File: src/rtl/tdm_demux81.sv
// tdm_demux81 -- receive end of an 8-slot TDM link.
//
// The transmitter is an 8:1 mux whose select lines come from a slot counter.
// This block keeps the same slot count, steers each slot sample into a shadow
// register, and publishes all 8 channels in parallel on Y when slot 7 arrives.
//
// Ports:
//   clk          rising-edge clock
//   reset        synchronous, active-high reset
//   en           slot strobe: one sample is present on D this cycle
//   sync         frame marker (slot 0), only meaningful with en
//   D            serial slot data, DW bits
//   S            next slot index expected (mirrors transmitter select)
//   Y            channel outputs, channel k = Y[k*DW +: DW]
//   frame_valid  one-cycle pulse: Y now holds a complete frame
//   sync_err     one-cycle pulse: framing error detected
//   locked       high while aligned to frames (FSM state LOCKED)
//
// Handshake: there is no backpressure. A sample is consumed on every rising
// edge where en=1; sync is sampled only on those same edges.

module tdm_demux81 #(
  parameter int unsigned          DW      = 1,
  parameter logic [8*DW-1:0]      RESET_Y = '0
) (
  input  logic            clk,
  input  logic            reset,
  input  logic            en,
  input  logic            sync,
  input  logic [DW-1:0]   D,
  output logic [2:0]      S,
  output logic [8*DW-1:0] Y,
  output logic            frame_valid,
  output logic            sync_err,
  output logic            locked
);

  typedef enum logic {
    HUNT   = 1'b0,
    LOCKED = 1'b1
  } state_e;

  state_e          state_q, state_d;
  logic [2:0]      s_q, s_d;
  logic [8*DW-1:0] y_q, y_d;
  logic            frame_valid_q, frame_valid_d;
  logic            sync_err_q, sync_err_d;

  // Slots 0..6 only: slot 7 goes straight from D into Y on the frame edge.
  logic [DW-1:0]   shadow_q [7];
  logic [DW-1:0]   shadow_d [7];

  always_comb begin
    state_d       = state_q;
    s_d           = s_q;
    y_d           = y_q;
    shadow_d      = shadow_q;
    frame_valid_d = 1'b0;
    sync_err_d    = 1'b0;

    if (en) begin
      unique case (state_q)
        HUNT: begin
          // Anything before the first sync is ignored.
          if (sync) begin
            shadow_d[0] = D;
            s_d         = 3'd1;
            state_d     = LOCKED;
          end
        end

        LOCKED: begin
          if (sync) begin
            // sync at S!=0 means the transmitter realigned: drop the
            // partial frame but stay locked and start over at slot 0.
            if (s_q != 3'd0) begin
              sync_err_d = 1'b1;
            end
            shadow_d[0] = D;
            s_d         = 3'd1;
          end else if (s_q == 3'd0) begin
            // Missing sync where a frame must start: lose lock.
            sync_err_d = 1'b1;
            state_d    = HUNT;
          end else if (s_q == 3'd7) begin
            for (int k = 0; k < 7; k++) begin
              y_d[k*DW +: DW] = shadow_q[k];
            end
            y_d[7*DW +: DW] = D;
            frame_valid_d   = 1'b1;
            s_d             = 3'd0;
          end else begin
            shadow_d[s_q] = D;
            s_d           = s_q + 3'd1;
          end
        end

        default: begin
          state_d = HUNT;
        end
      endcase
    end
  end

  always_ff @(posedge clk) begin
    if (reset) begin
      state_q       <= HUNT;
      s_q           <= 3'd0;
      y_q           <= RESET_Y;
      frame_valid_q <= 1'b0;
      sync_err_q    <= 1'b0;
      for (int k = 0; k < 7; k++) begin
        shadow_q[k] <= '0;
      end
    end else begin
      state_q       <= state_d;
      s_q           <= s_d;
      y_q           <= y_d;
      frame_valid_q <= frame_valid_d;
      sync_err_q    <= sync_err_d;
      shadow_q      <= shadow_d;
    end
  end

  assign S           = s_q;
  assign Y           = y_q;
  assign frame_valid = frame_valid_q;
  assign sync_err    = sync_err_q;
  assign locked      = (state_q == LOCKED);

endmodule

File: config.mk
export PLATFORM = ihp-sg13g2
export DESIGN_NAME = tdm_demux81
export DESIGN_NICKNAME = d
export VERILOG_FILES = /design/src/rtl/tdm_demux81.sv
export SDC_FILE = /design/constraint.sdc
export NUM_CORES = 1
export LEC_CHECK = 0
export BUFFER_PORTS_ARGS = -buffer_cell sg13g2_buf_2
export CAP_MARGIN = 20
export CORE_MARGIN = 22
export CORE_UTILIZATION = 45
export CTS_CLUSTER_SIZE = 4
export DETAILED_ROUTE_END_ITERATION = 10
export PLACE_DENSITY = 0.7
export SYNTH_ARGS = -nofsm -noshare
export SYNTH_HDL_FRONTEND = slang
export SYNTH_SLANG_ARGS = --single-unit
File: constraint.sdc
create_clock -name clk -period 2.3 [get_ports clk]
set_clock_uncertainty 0.1 [all_clocks]
set_input_delay 0.46 -clock clk [delete_from_list [all_inputs] [get_ports clk]]
set_output_delay 0.46 -clock clk [all_outputs]
set_load 0.05 [all_outputs]
# After elaboration in Yosys (flattened, before gate mapping)
# Cells that the tools add are included.
# W data, S select, Z words.
dict set report word_totals {
  register_bits 21
  inputBits 5
  wordCells 55
}
dict set report op_classes {
  add_sub_neg 1
  order_cmp 2
  eq_ne 4
  mux 21
  bitwise 6
  n_reduce_logical 9
}
# op count
set op_table {}
lappend op_table {{$mux W7} 2}
lappend op_table {{$mux W3} 4}
lappend op_table {{$mux W1} 10}
lappend op_table {{$reduce_and A5 Y1} 2}
lappend op_table {{$bwmux W7} 1}
lappend op_table {{$ne A3 B3 Y1 const B} 2}
lappend op_table {{$pmux W3 S2} 1}
lappend op_table {{$not A1 Y1} 5}
lappend op_table {{$reduce_or A5 Y1} 1}
lappend op_table {{$ge A4 B4 Y1 const B} 1}
lappend op_table {{$lt A4 B1 Y1 const B} 1}
lappend op_table {{$not A3 Y4} 1}
lappend op_table {{$pmux W1 S2} 2}
lappend op_table {{$reduce_and A4 Y1} 1}
lappend op_table {{$add A3 B1 Y3 const B} 1}
lappend op_table {{$demux W1 S3} 1}
lappend op_table {{$eq A3 B3 Y1 const B} 1}
lappend op_table {{$logic_not A3 Y1} 1}
lappend op_table {{$reduce_and A3 Y1} 1}
lappend op_table {{$reduce_bool A3 Y1} 1}
lappend op_table {{$reduce_or A3 Y1} 1}
lappend op_table {{$ne A2 B2 Y1 const B} 1}
lappend op_table {{$logic_and A1 B1 Y1} 1}

# Longest topological paths before layout
# Gate-level depths: netlist of run 1.
dict set report logic_depth {
  ltp_word 10
  depth_mapped 5
  ltp_nobuf 3
}

# Least setup slack after synthesis of run 1
# Ideal clock, no wire load.
dict set report synth_timing {
  path_type {in2reg}
  start {in sync}
  end {reg shadow_q[1] in the netlist's numbering}
  setup_time_ns 0.122
  arrival_ns 0.975
  t_required_ns 2.078
  setup_slack_ns 1.103
  cell_stages 3
  n_path_buf 0
  path_cell_list {nand3b_1 -> nor4_1 -> mux2_1}
}
dict set report synth_between {
  elab_chain_len 2
}
# element line_no
set synth_lines {}
lappend synth_lines {{start, declared} 29} ;# input logic sync,
lappend synth_lines {{$not A1 Y1 (no source line)} -}
lappend synth_lines {{$reduce_and A5 Y1 (no source line)} -}
lappend synth_lines {{end signal, assigned} 121} ;# shadow_q <= shadow_d;
lappend synth_lines {{end, declared} 50} ;# logic [DW-1:0] shadow_q [7];
# No other way between the ends.
# A chain may end at the register's enable or synchronous reset.

# Final worst setup path of run 1
dict set report layout_timing {
  start {in en}
  end {reg y_q[4] (netlist: Y[4])}
}
dict set report layout_between {
  elab_chain_len 1
}
# element line_no
set layout_lines {}
lappend layout_lines {{start, declared} 28} ;# input logic en,
lappend layout_lines {{$reduce_and A5 Y1 (no source line)} -}
lappend layout_lines {{end signal, assigned} 118} ;# y_q <= y_d;
lappend layout_lines {{end, declared} 45} ;# logic [8*DW-1:0] y_q, y_d;
# No other way between the ends.

==> flow_summary.json, run 1 <==
{
  "outcome": "complete, no violations",
  "grt_pass1_vias": 783,
  "final_max_slew_viol_count": 0,
  "gp_congestion": 0.496,
  "post-cts-setup-buffers": 0,
  "hold_viol": 0,
  "vias": 745,
  "syn_to_final_growth_pct": 18.9,
  "reg2regPathDepth": 4,
  "cts-buffers-inserted": 5,
  "reg2reg_from": "locked$_SDFFE_PP0P_",
  "hold_buffers": 0,
  "ant_nets": 0,
  "regToRegEndpoint": "Y[4]$_SDFFE_PP0P_",
  "cp_top_family": "simple AND/OR/NAND/NOR gates",
  "cts_tree": "done",
  "cap_viol_max_count": 0,
  "synth-xor-area-share_pct": 0.777,
  "drv_fanout": 0,
  "avgViaCountPerCell": 5.21,
  "p_leak_nw": 110,
  "syn_area_per_cell_um2": 19.4,
  "whs_ps": 214,
  "wirelength_um": 2940,
  "cts.sinks": 21,
  "clockBufferDepth": 2,
  "synth_cells": 96,
  "synth_compound_area_share_pct": 4.18,
  "grt_max_degree": 9,
  "ios": 19,
  "drtPass1Iterations": 4,
  "route.detailed.drc": 0,
  "die_h_um": 108,
  "peakVddDrop_v": 0.00197,
  "critical_path_required_ps": 2280,
  "synthMuxAreaShare_pct": 13.6,
  "start_util_pct": 48.0,
  "whs_path_depth": 2,
  "final_util_pct": 57.0,
  "fmax_mhz": 735,
  "syn-cell-area_um2": 1870,
  "post_cts_resized": 0,
  "yosysWarningCount": 1,
  "slowest_stage": "nand4_1",
  "design.die.area_um2": 11800,
  "finalWorstSetupSlack_ps": 940,
  "track_usage_pct": 3.84,
  "first_iter_violations": 38,
  "taps": 0,
  "core_um2": 3890,
  "relSlewSlack_pct": 88.9,
  "cts_max_level": 2,
  "grt_pass1_wl_um": 4820,
  "port-buffer-count": 18,
  "synth_top_area_share_pct": 55.1,
  "overflow": 0,
  "fp-row-count": 16,
  "synth_area_leaders": "dfrbpq_1 (55%), mux2_1 (14%), nor2b_1 (8.3%)",
  "rsz0062_at_grt": "false",
  "hold_path_class": "reg2reg",
  "reg2reg_slack_ps": 1060,
  "cts-root-buf": "buf_2",
  "clkTransAtPathRegs_ps": 60,
  "die_w_um": 108,
  "setup.worst_path.end_class": "flip-flop",
  "tns_ps": 0,
  "max_stage_delay_ps": 280,
  "yosysTopAreaCell": "dfrbpq_1",
  "crit_path_cell_trace": "buf_2, nor2b_2, nand4_1, buf_1, mux2_1",
  "synthSimpleGateAreaFrac_pct": 20.8,
  "post-route-min-period_ps": 1360,
  "synth_comb_area_leader": "simple AND/OR/NAND/NOR gates",
  "setup_violations": 0,
  "antenna_found_initial": 0,
  "worst_pin_slew_ps": 278,
  "preCtsSetupSlack_ps": 728,
  "min-delay-start": "shadow_q[6]$_SDFFE_PP0P_",
  "powerDensity_nw_per_um2": 294,
  "synth_most_common_cell": "dfrbpq_1",
  "worstPathMaxFanout": 8,
  "critPathLaunchType": "primary input",
  "path_class": "in2reg",
  "drive_gt1_share_pct": 16.8,
  "place_hpwl_um": 2320,
  "crit_buf_inv": 2,
  "ys_seq_area_share_pct": 55.1,
  "clock_latency_ps": 200,
  "timing.final.crit_share_pct": 59.1,
  "hold_end": "shadow_q[6]$_SDFFE_PP0P_",
  "worstPathArrival_ps": 1340,
  "synth_cell_types": 25,
  "antenna_cells": 0,
  "synthFlopType": "dfrbpq_1",
  "synth-seq-cells": 21,
  "wl_per_cell_um": 20.6,
  "nNetsFinal": 147,
  "yosys-top-cells-count": "dfrbpq_1 (21), nor2b_1 (17), mux2_1 (14), a21oi_1 (5), inv_1 (5)"
}
[worst min-delay path, cell delays in order (launching register included)]
cell and delay (ps):
dfrbpq_1 190, nand2_1 40, a21oi_1 50
[placed cells by master, fill, tap and decap left out, types with 2 or more instances in the layout]
master     n
buf_2     23
dfrbpq_1  21
tiehi     21
nor2b_1   17
mux2_1    14
inv_1      8
buf_1      7
a21oi_1    5
nor4_1     4
nand2_1    3
nand3_1    3
nand4_1    2
nor3_1     2
nand3b_1   2
or4_1      2
o21ai_1    2
[report_power, final]
part / internal, mW / switching (mW) / total, mW
clock: 0.0472 / 0.0762 / 0.123
combinational: 0.00995 / 0.0232 / 0.0332
sequential: 0.494 / 0.00230 / 0.497
total: 0.552 / 0.102 / 0.653
[registers in the layout, indices dropped and copies added, names as in the netlist]
register / count
shadow_q: 7
sync_err: 1
Y: 8
S: 3
locked: 1
frame_valid: 1
[layout make-up]
cell class	instances	area, um2
clock inverter	3	16.3
clock buffer	5	45.4
tie	21	152
timing repair buffer	25	214
fill	228	1670
sequential	21	1030
multi-input combinational	63	735
inverter	5	27.2
[through the flow]
step	total power [mW]	area, um2	std cells
2_1_floorplan	0.530	2010	116
3_3_place_gp	0.537	2160	135
3_5_place_dp	0.538	2160	135
4_1_cts	0.659	2220	143
5_1_grt	0.678	2220	143
6_report	0.653	2220	143
[worst max-delay path by stage]
stage,cells past startpoint,start,slack [ps],endpoint
2_1_floorplan,3,sync,1100,shadow_q[1]$_SDFFE_PP0P_
3_5_place_dp,5,en,730,Y[4]$_SDFFE_PP0P_
6_report,5,en,940,Y[4]$_SDFFE_PP0P_
5_1_grt,5,en,870,Y[4]$_SDFFE_PP0P_
4_1_cts,5,en,930,Y[4]$_SDFFE_PP0P_
3_3_place_gp,5,en,750,Y[3]$_SDFFE_PP0P_
[routing by layer]
layer	vias up	routed length, um	global-route usage (%)
Metal1	417	-	-
Metal2	317	1630	10.1
Metal3	11	1230	5.57
Metal4	0	78	0.321
Metal5	-	0	0
[logic make-up after synthesis]
kind of cell / after synthesis
AOI/OAI and AO/OA: 8
xor gates and xnor gates: 1
buffers and inverters: 11
DFF: 21
muxes: 14
other: 1
and+or+nand+nor: 40
Power figures use the tool's default switching activity.
==> run 2, diff against run 1 <==
ABC_AREA = 1   (was default)
PLACE_DENSITY = 0.71   (was 0.7)
clock period = 1.4 ns   (was 2.3 ns; I/O delays follow)
==> flow_summary.json, run 2 <==
{
  "worstPathMaxFanout": 7,
  "path_class": "reg2reg",
  "grt_pass1_wl_um": 5060,
  "critical_path_required_ps": 1380,
  "timing.final.crit_share_pct": 81.8,
  "die_h_um": 108,
  "clock_latency_ps": 200,
  "clkTransAtPathRegs_ps": 60,
  "powerDensity_nw_per_um2": 484,
  "layout.cells.non_filler": 167,
  "final_common_cell": "buf_2",
  "antenna_found_initial": 0,
  "setup_violations": 0,
  "ys_seq_area_share_pct": 55.8,
  "fp-row-count": 16,
  "layout_common_cells": "buf_2 (23), nor2_1 (22), dfrbpq_1 (21), tiehi (21), nor3_1 (18)",
  "drv_fanout": 0,
  "track_usage_pct": 3.90,
  "relSlewSlack_pct": 91.8,
  "first_iter_violations": 56,
  "yosys-top-cells-count": "nor2_1 (22), dfrbpq_1 (21), nor3_1 (18), nand2_1 (15)",
  "largest_reg_flops": 8,
  "antenna_cells": 0,
  "cts-root-buf": "buf_2",
  "drive_gt1_share_pct": 16.2,
  "final_util_pct": 57.4,
  "rsz0062_at_grt": "false",
  "synth_top_area_share_pct": 55.8,
  "synth_cell_types": 18,
  "route.detailed.drc": 0,
  "finalPower_mw": 1.07,
  "setup.worst_path.end_class": "flip-flop",
  "p_leak_nw": 109,
  "cts.sinks": 21,
  "nNetsFinal": 171,
  "peakVddDrop_v": 0.00342,
  "regArea_um2": 1030,
  "synth_cells": 120,
  "critPathLaunchType": "flip-flop",
  "yosysWarningCount": 1,
  "drtPass1Iterations": 4,
  "avgViaCountPerCell": 5.10,
  "outcome": "complete, no violations",
  "ant_nets": 0,
  "wl_per_cell_um": 19.0,
  "vias": 851,
  "overflow": 0,
  "hold_viol": 0,
  "clockBufferDepth": 2,
  "synth-seq-cells": 21,
  "reg2reg_slack_ps": 250,
  "regToRegEndpoint": "locked$_SDFFE_PP0P_",
  "taps": 0,
  "design.die.area_um2": 11700,
  "start_util_pct": 47.8,
  "placed_cell_area_um2": 2150,
  "post_cts_resized": 0,
  "cap_viol_max_count": 0,
  "cts_max_level": 2,
  "cts_tree": "done",
  "worstPathArrival_ps": 1120,
  "synth_most_common_cell": "nor2_1",
  "synthFlopType": "dfrbpq_1",
  "port-buffer-count": 18,
  "multi_input_area_um2": 731,
  "dp.cells": 159,
  "min-delay-start": "reset",
  "yosysTopAreaCell": "dfrbpq_1",
  "reg2regPathDepth": 6,
  "gp_congestion": 0.491,
  "grt_max_degree": 9,
  "hold_path_class": "in2reg",
  "whs_path_depth": 2,
  "design_area_um2": 2220,
  "reg2reg_from": "S[0]$_SDFFE_PP0P_",
  "die_w_um": 108,
  "syn_area_per_cell_um2": 15.4,
  "grt_pass1_vias": 870,
  "synth_area_leaders": "dfrbpq_1 (56%), nor3_1 (8.8%), nor2_1 (8.7%)",
  "tns_ps": 0,
  "worst_pin_slew_ps": 206,
  "post-cts-setup-buffers": 0,
  "syn_to_final_growth_pct": 20.1,
  "fillers": 222,
  "ios": 19,
  "cts-buffers-inserted": 5,
  "core_um2": 3860,
  "fmax_mhz": 873,
  "final_max_slew_viol_count": 0,
  "hold_buffers": 0,
  "hold_end": "Y[3]$_SDFFE_PP0P_",
  "post-route-min-period_ps": 1150,
  "wirelength_um": 3180,
  "syn-cell-area_um2": 1850,
  "place_hpwl_um": 2530
}
[run 2: layout make-up]
cell class              instances  share of cell area, %
tie cells                      21                   6.88
repair buffers                 22                   8.68
flip-flops and latches         21                   46.4
clock buffers                   5                   2.05
inverters                       9                   2.21
multi-input cells              86                   33.0
clock inverters                 3                  0.737
[run 2: metal layers]
metal   wire length [um]  global-route usage (%)
Metal3              1300                    5.72
Metal5                 0                       0
Metal4                57                       0
Metal2              1820                    10.5
[run 2: worst max-delay path, stage by stage (launching register included)]
cell and delay, ps:
dfrbpq_1 250, nor2_1 210, nand2_1 150, nand2_1 90, nand2_1 110, a21oi_1 90, nor2_1 40
[run 2: logic make-up (layout without fill, tap and decap cells)]
| family | count (synthesis) | after routing | synth area share, % |
|---|---|---|---|
| flops | 21 | 21 | 55.8 |
| compound gates | 11 | 11 | 5.50 |
| simple gates | 74 | 74 | 33.3 |
| buf+inv | 12 | 39 | 4.23 |
| xor+xnor | 1 | 1 | 0.787 |
| other cells | 1 | 21 | 0.393 |
[run 2: stage by stage]
step	setup WS (ps)	hold WS (ps)
2_1_floorplan	234	166
6_report	254	168
4_1_cts	285	162
3_3_place_gp	228	177
3_5_place_dp	163	180
5_1_grt	137	154
[run 2: power by group]
group	internal [mW]	switching [mW]
sequential	0.811	0.00429
combinational	0.0121	0.0369
clock	0.0778	0.130
total	0.901	0.171
[run 2: how the worst max path moves through the flow]
stage / start / endpoint / slack, ps / cells past startpoint
after global routing: S[1]$_SDFFE_PP0P_ / locked$_SDFFE_PP0P_ / 140 / 6
after CTS: S[1]$_SDFFE_PP0P_ / locked$_SDFFE_PP0P_ / 280 / 6
after floorplan: locked$_SDFFE_PP0P_ / Y[0]$_SDFFE_PP0P_ / 230 / 7
after detailed placement: en / Y[5]$_SDFFE_PP0P_ / 160 / 7
final: S[0]$_SDFFE_PP0P_ / locked$_SDFFE_PP0P_ / 250 / 6
after global placement: en / Y[1]$_SDFFE_PP0P_ / 230 / 7
==> run 3, diff against run 2 <==
clock period = 1.1 ns   (was 1.4 ns; I/O delays follow)
==> flow_summary.json, run 3 (same netlist as run 2, synthesis figures left out) <==
{
  "crit_buf_inv": 0,
  "preCtsSetupSlack_ps": 14.9,
  "ant_nets": 0,
  "regToRegEndpoint": "shadow_q[4]$_SDFFE_PP0P_",
  "avgViaCountPerCell": 5.23,
  "cap_viol_max_count": 0,
  "drv_fanout": 0,
  "hold_buffers": 0,
  "crit_path_cell_trace": "nor2_2, nor2_1, nand3_1, nand2b_1, nand2_1, nor2_1",
  "worstPathMaxFanout": 7,
  "nNetsFinal": 173,
  "wl_per_cell_um": 18.7,
  "critPathCapture": "shadow_q[4]$_SDFFE_PP0P_",
  "cts_max_level": 2,
  "antenna_cells": 0,
  "clockBufferDepth": 2,
  "post-route-min-period_ps": 973,
  "maxUsedRoutingLayer": "Metal4",
  "fp-row-count": 16,
  "wl_metal2_um": 1790,
  "critPathLaunchType": "flip-flop",
  "overflow": 0,
  "core_um2": 3860,
  "setup.worst_path.end_class": "flip-flop",
  "crit_cells": 6,
  "worstPathArrival_ps": 950,
  "drtPass1Iterations": 4,
  "clock_latency_ps": 200,
  "slowest_stage": "dfrbpq_2",
  "max_stage_delay_ps": 250,
  "hold_path_class": "in2reg",
  "fmax_mhz": 1030,
  "route.detailed.drc": 0,
  "drive_gt1_share_pct": 19.5,
  "tns_ps": 0,
  "final_common_cell": "buf_2",
  "first_iter_violations": 63,
  "largest_reg_flops": 8,
  "cts_tree": "done",
  "place_hpwl_um": 2550,
  "syn_to_final_growth_pct": 21.7,
  "wl_metal4_um": 5,
  "cp_top_family": "simple AND/OR/NAND/NOR gates",
  "p_leak_nw": 106,
  "grt_pass1_wl_um": 5400,
  "cts-root-buf": "buf_2",
  "port-buffer-count": 18,
  "peakVddDrop_v": 0.00313,
  "ios": 19,
  "grt_pass1_vias": 923,
  "cts.sinks": 21,
  "cts-buffers-inserted": 5,
  "reg2reg_slack_ps": 130,
  "layout_common_cells": "buf_2 (23), tiehi (21), nor2_1 (21), dfrbpq_1 (18), nor3_1 (18)",
  "path_class": "reg2reg",
  "reg2reg_from": "S[0]$_SDFFE_PP0P_",
  "cpMostUsedCell": "nor2_1",
  "die_w_um": 108,
  "setup_violations": 0,
  "rsz0062_at_grt": "false",
  "worst_pin_slew_ps": 162,
  "critical_path_required_ps": 1080,
  "design.die.area_um2": 11700,
  "outcome": "complete, no violations",
  "relSlewSlack_pct": 93.5,
  "taps": 0,
  "wirelength_um": 3150,
  "grt_max_degree": 9,
  "clkTransAtPathRegs_ps": 70,
  "gp_congestion": 0.491,
  "wl_metal3_um": 1350,
  "track_usage_pct": 4.20,
  "powerDensity_nw_per_um2": 609,
  "reg2regPathDepth": 6,
  "die_h_um": 108,
  "timing.final.crit_share_pct": 88.4,
  "finalWorstSetupSlack_ps": 127,
  "hold_viol": 0,
  "vias": 884,
  "start_util_pct": 47.8,
  "final_max_slew_viol_count": 0,
  "critPathLaunch": "S[0]$_SDFFE_PP0P_",
  "antenna_found_initial": 0
}
run 3: power by group:
group	internal, mW	switching [mW]
clock network	0.0989	0.164
registers	1.03	0.00554
logic	0.0174	0.0476
run 3: final cells by class:
cell class	instances	area, um2
sequential	21	1030
timing repair buffer	24	207
clock inverter	3	16.3
tie	21	152
multi-input combinational	86	742
fill	230	1610
inverter	9	49.0
clock buffer	5	45.4
run 3: routing by layer:
| layer | vias to the layer above | track usage [%] |
|---|---|---|
| Metal5 | - | 0 |
| Metal4 | 0 | 0 |
| Metal3 | 5 | 6.32 |
| Metal2 | 391 | 11.1 |
| Metal1 | 488 | - |
run 3: repair_timing:
action                     4_1_cts  5_1_grt
resized for setup                0        5
hold endpoints to repair         0        0
setup endpoints to repair        0       15
setup buffers                    0        0
run 3: worst min path at each step:
| stage | slack (ps) | depth (start not counted) | startpoint | to |
|---|---|---|---|---|
| after CTS | 90 | 2 | reset | Y[0]$_SDFFE_PP0P_ |
| final | 100 | 2 | reset | Y[0]$_SDFFE_PP0P_ |
| after global routing | 80 | 2 | reset | Y[0]$_SDFFE_PP0P_ |
| after global placement | 180 | 2 | shadow_q[6]$_SDFFE_PP0P_ | shadow_q[6]$_SDFFE_PP0P_ |
| after floorplan | 170 | 2 | shadow_q[6]$_SDFFE_PP0P_ | shadow_q[6]$_SDFFE_PP0P_ |
| after detailed placement | 190 | 2 | shadow_q[6]$_SDFFE_PP0P_ | shadow_q[6]$_SDFFE_PP0P_ |
run 3: stage by stage:
stage / power [mW] / utilization, % / cells / cell area, um2 / hold WS (ps)
2_1_floorplan: 1.10 / - / 140 / 1990 / 166
3_3_place_gp: 1.12 / 56.2 / 161 / 2170 / 181
3_5_place_dp: 1.12 / 56.2 / 161 / 2170 / 187
4_1_cts: 1.38 / 57.8 / 169 / 2230 / 90.5
5_1_grt: 1.41 / 58.2 / 169 / 2250 / 83.4
6_report: 1.37 / 58.2 / 169 / 2250 / 96.0
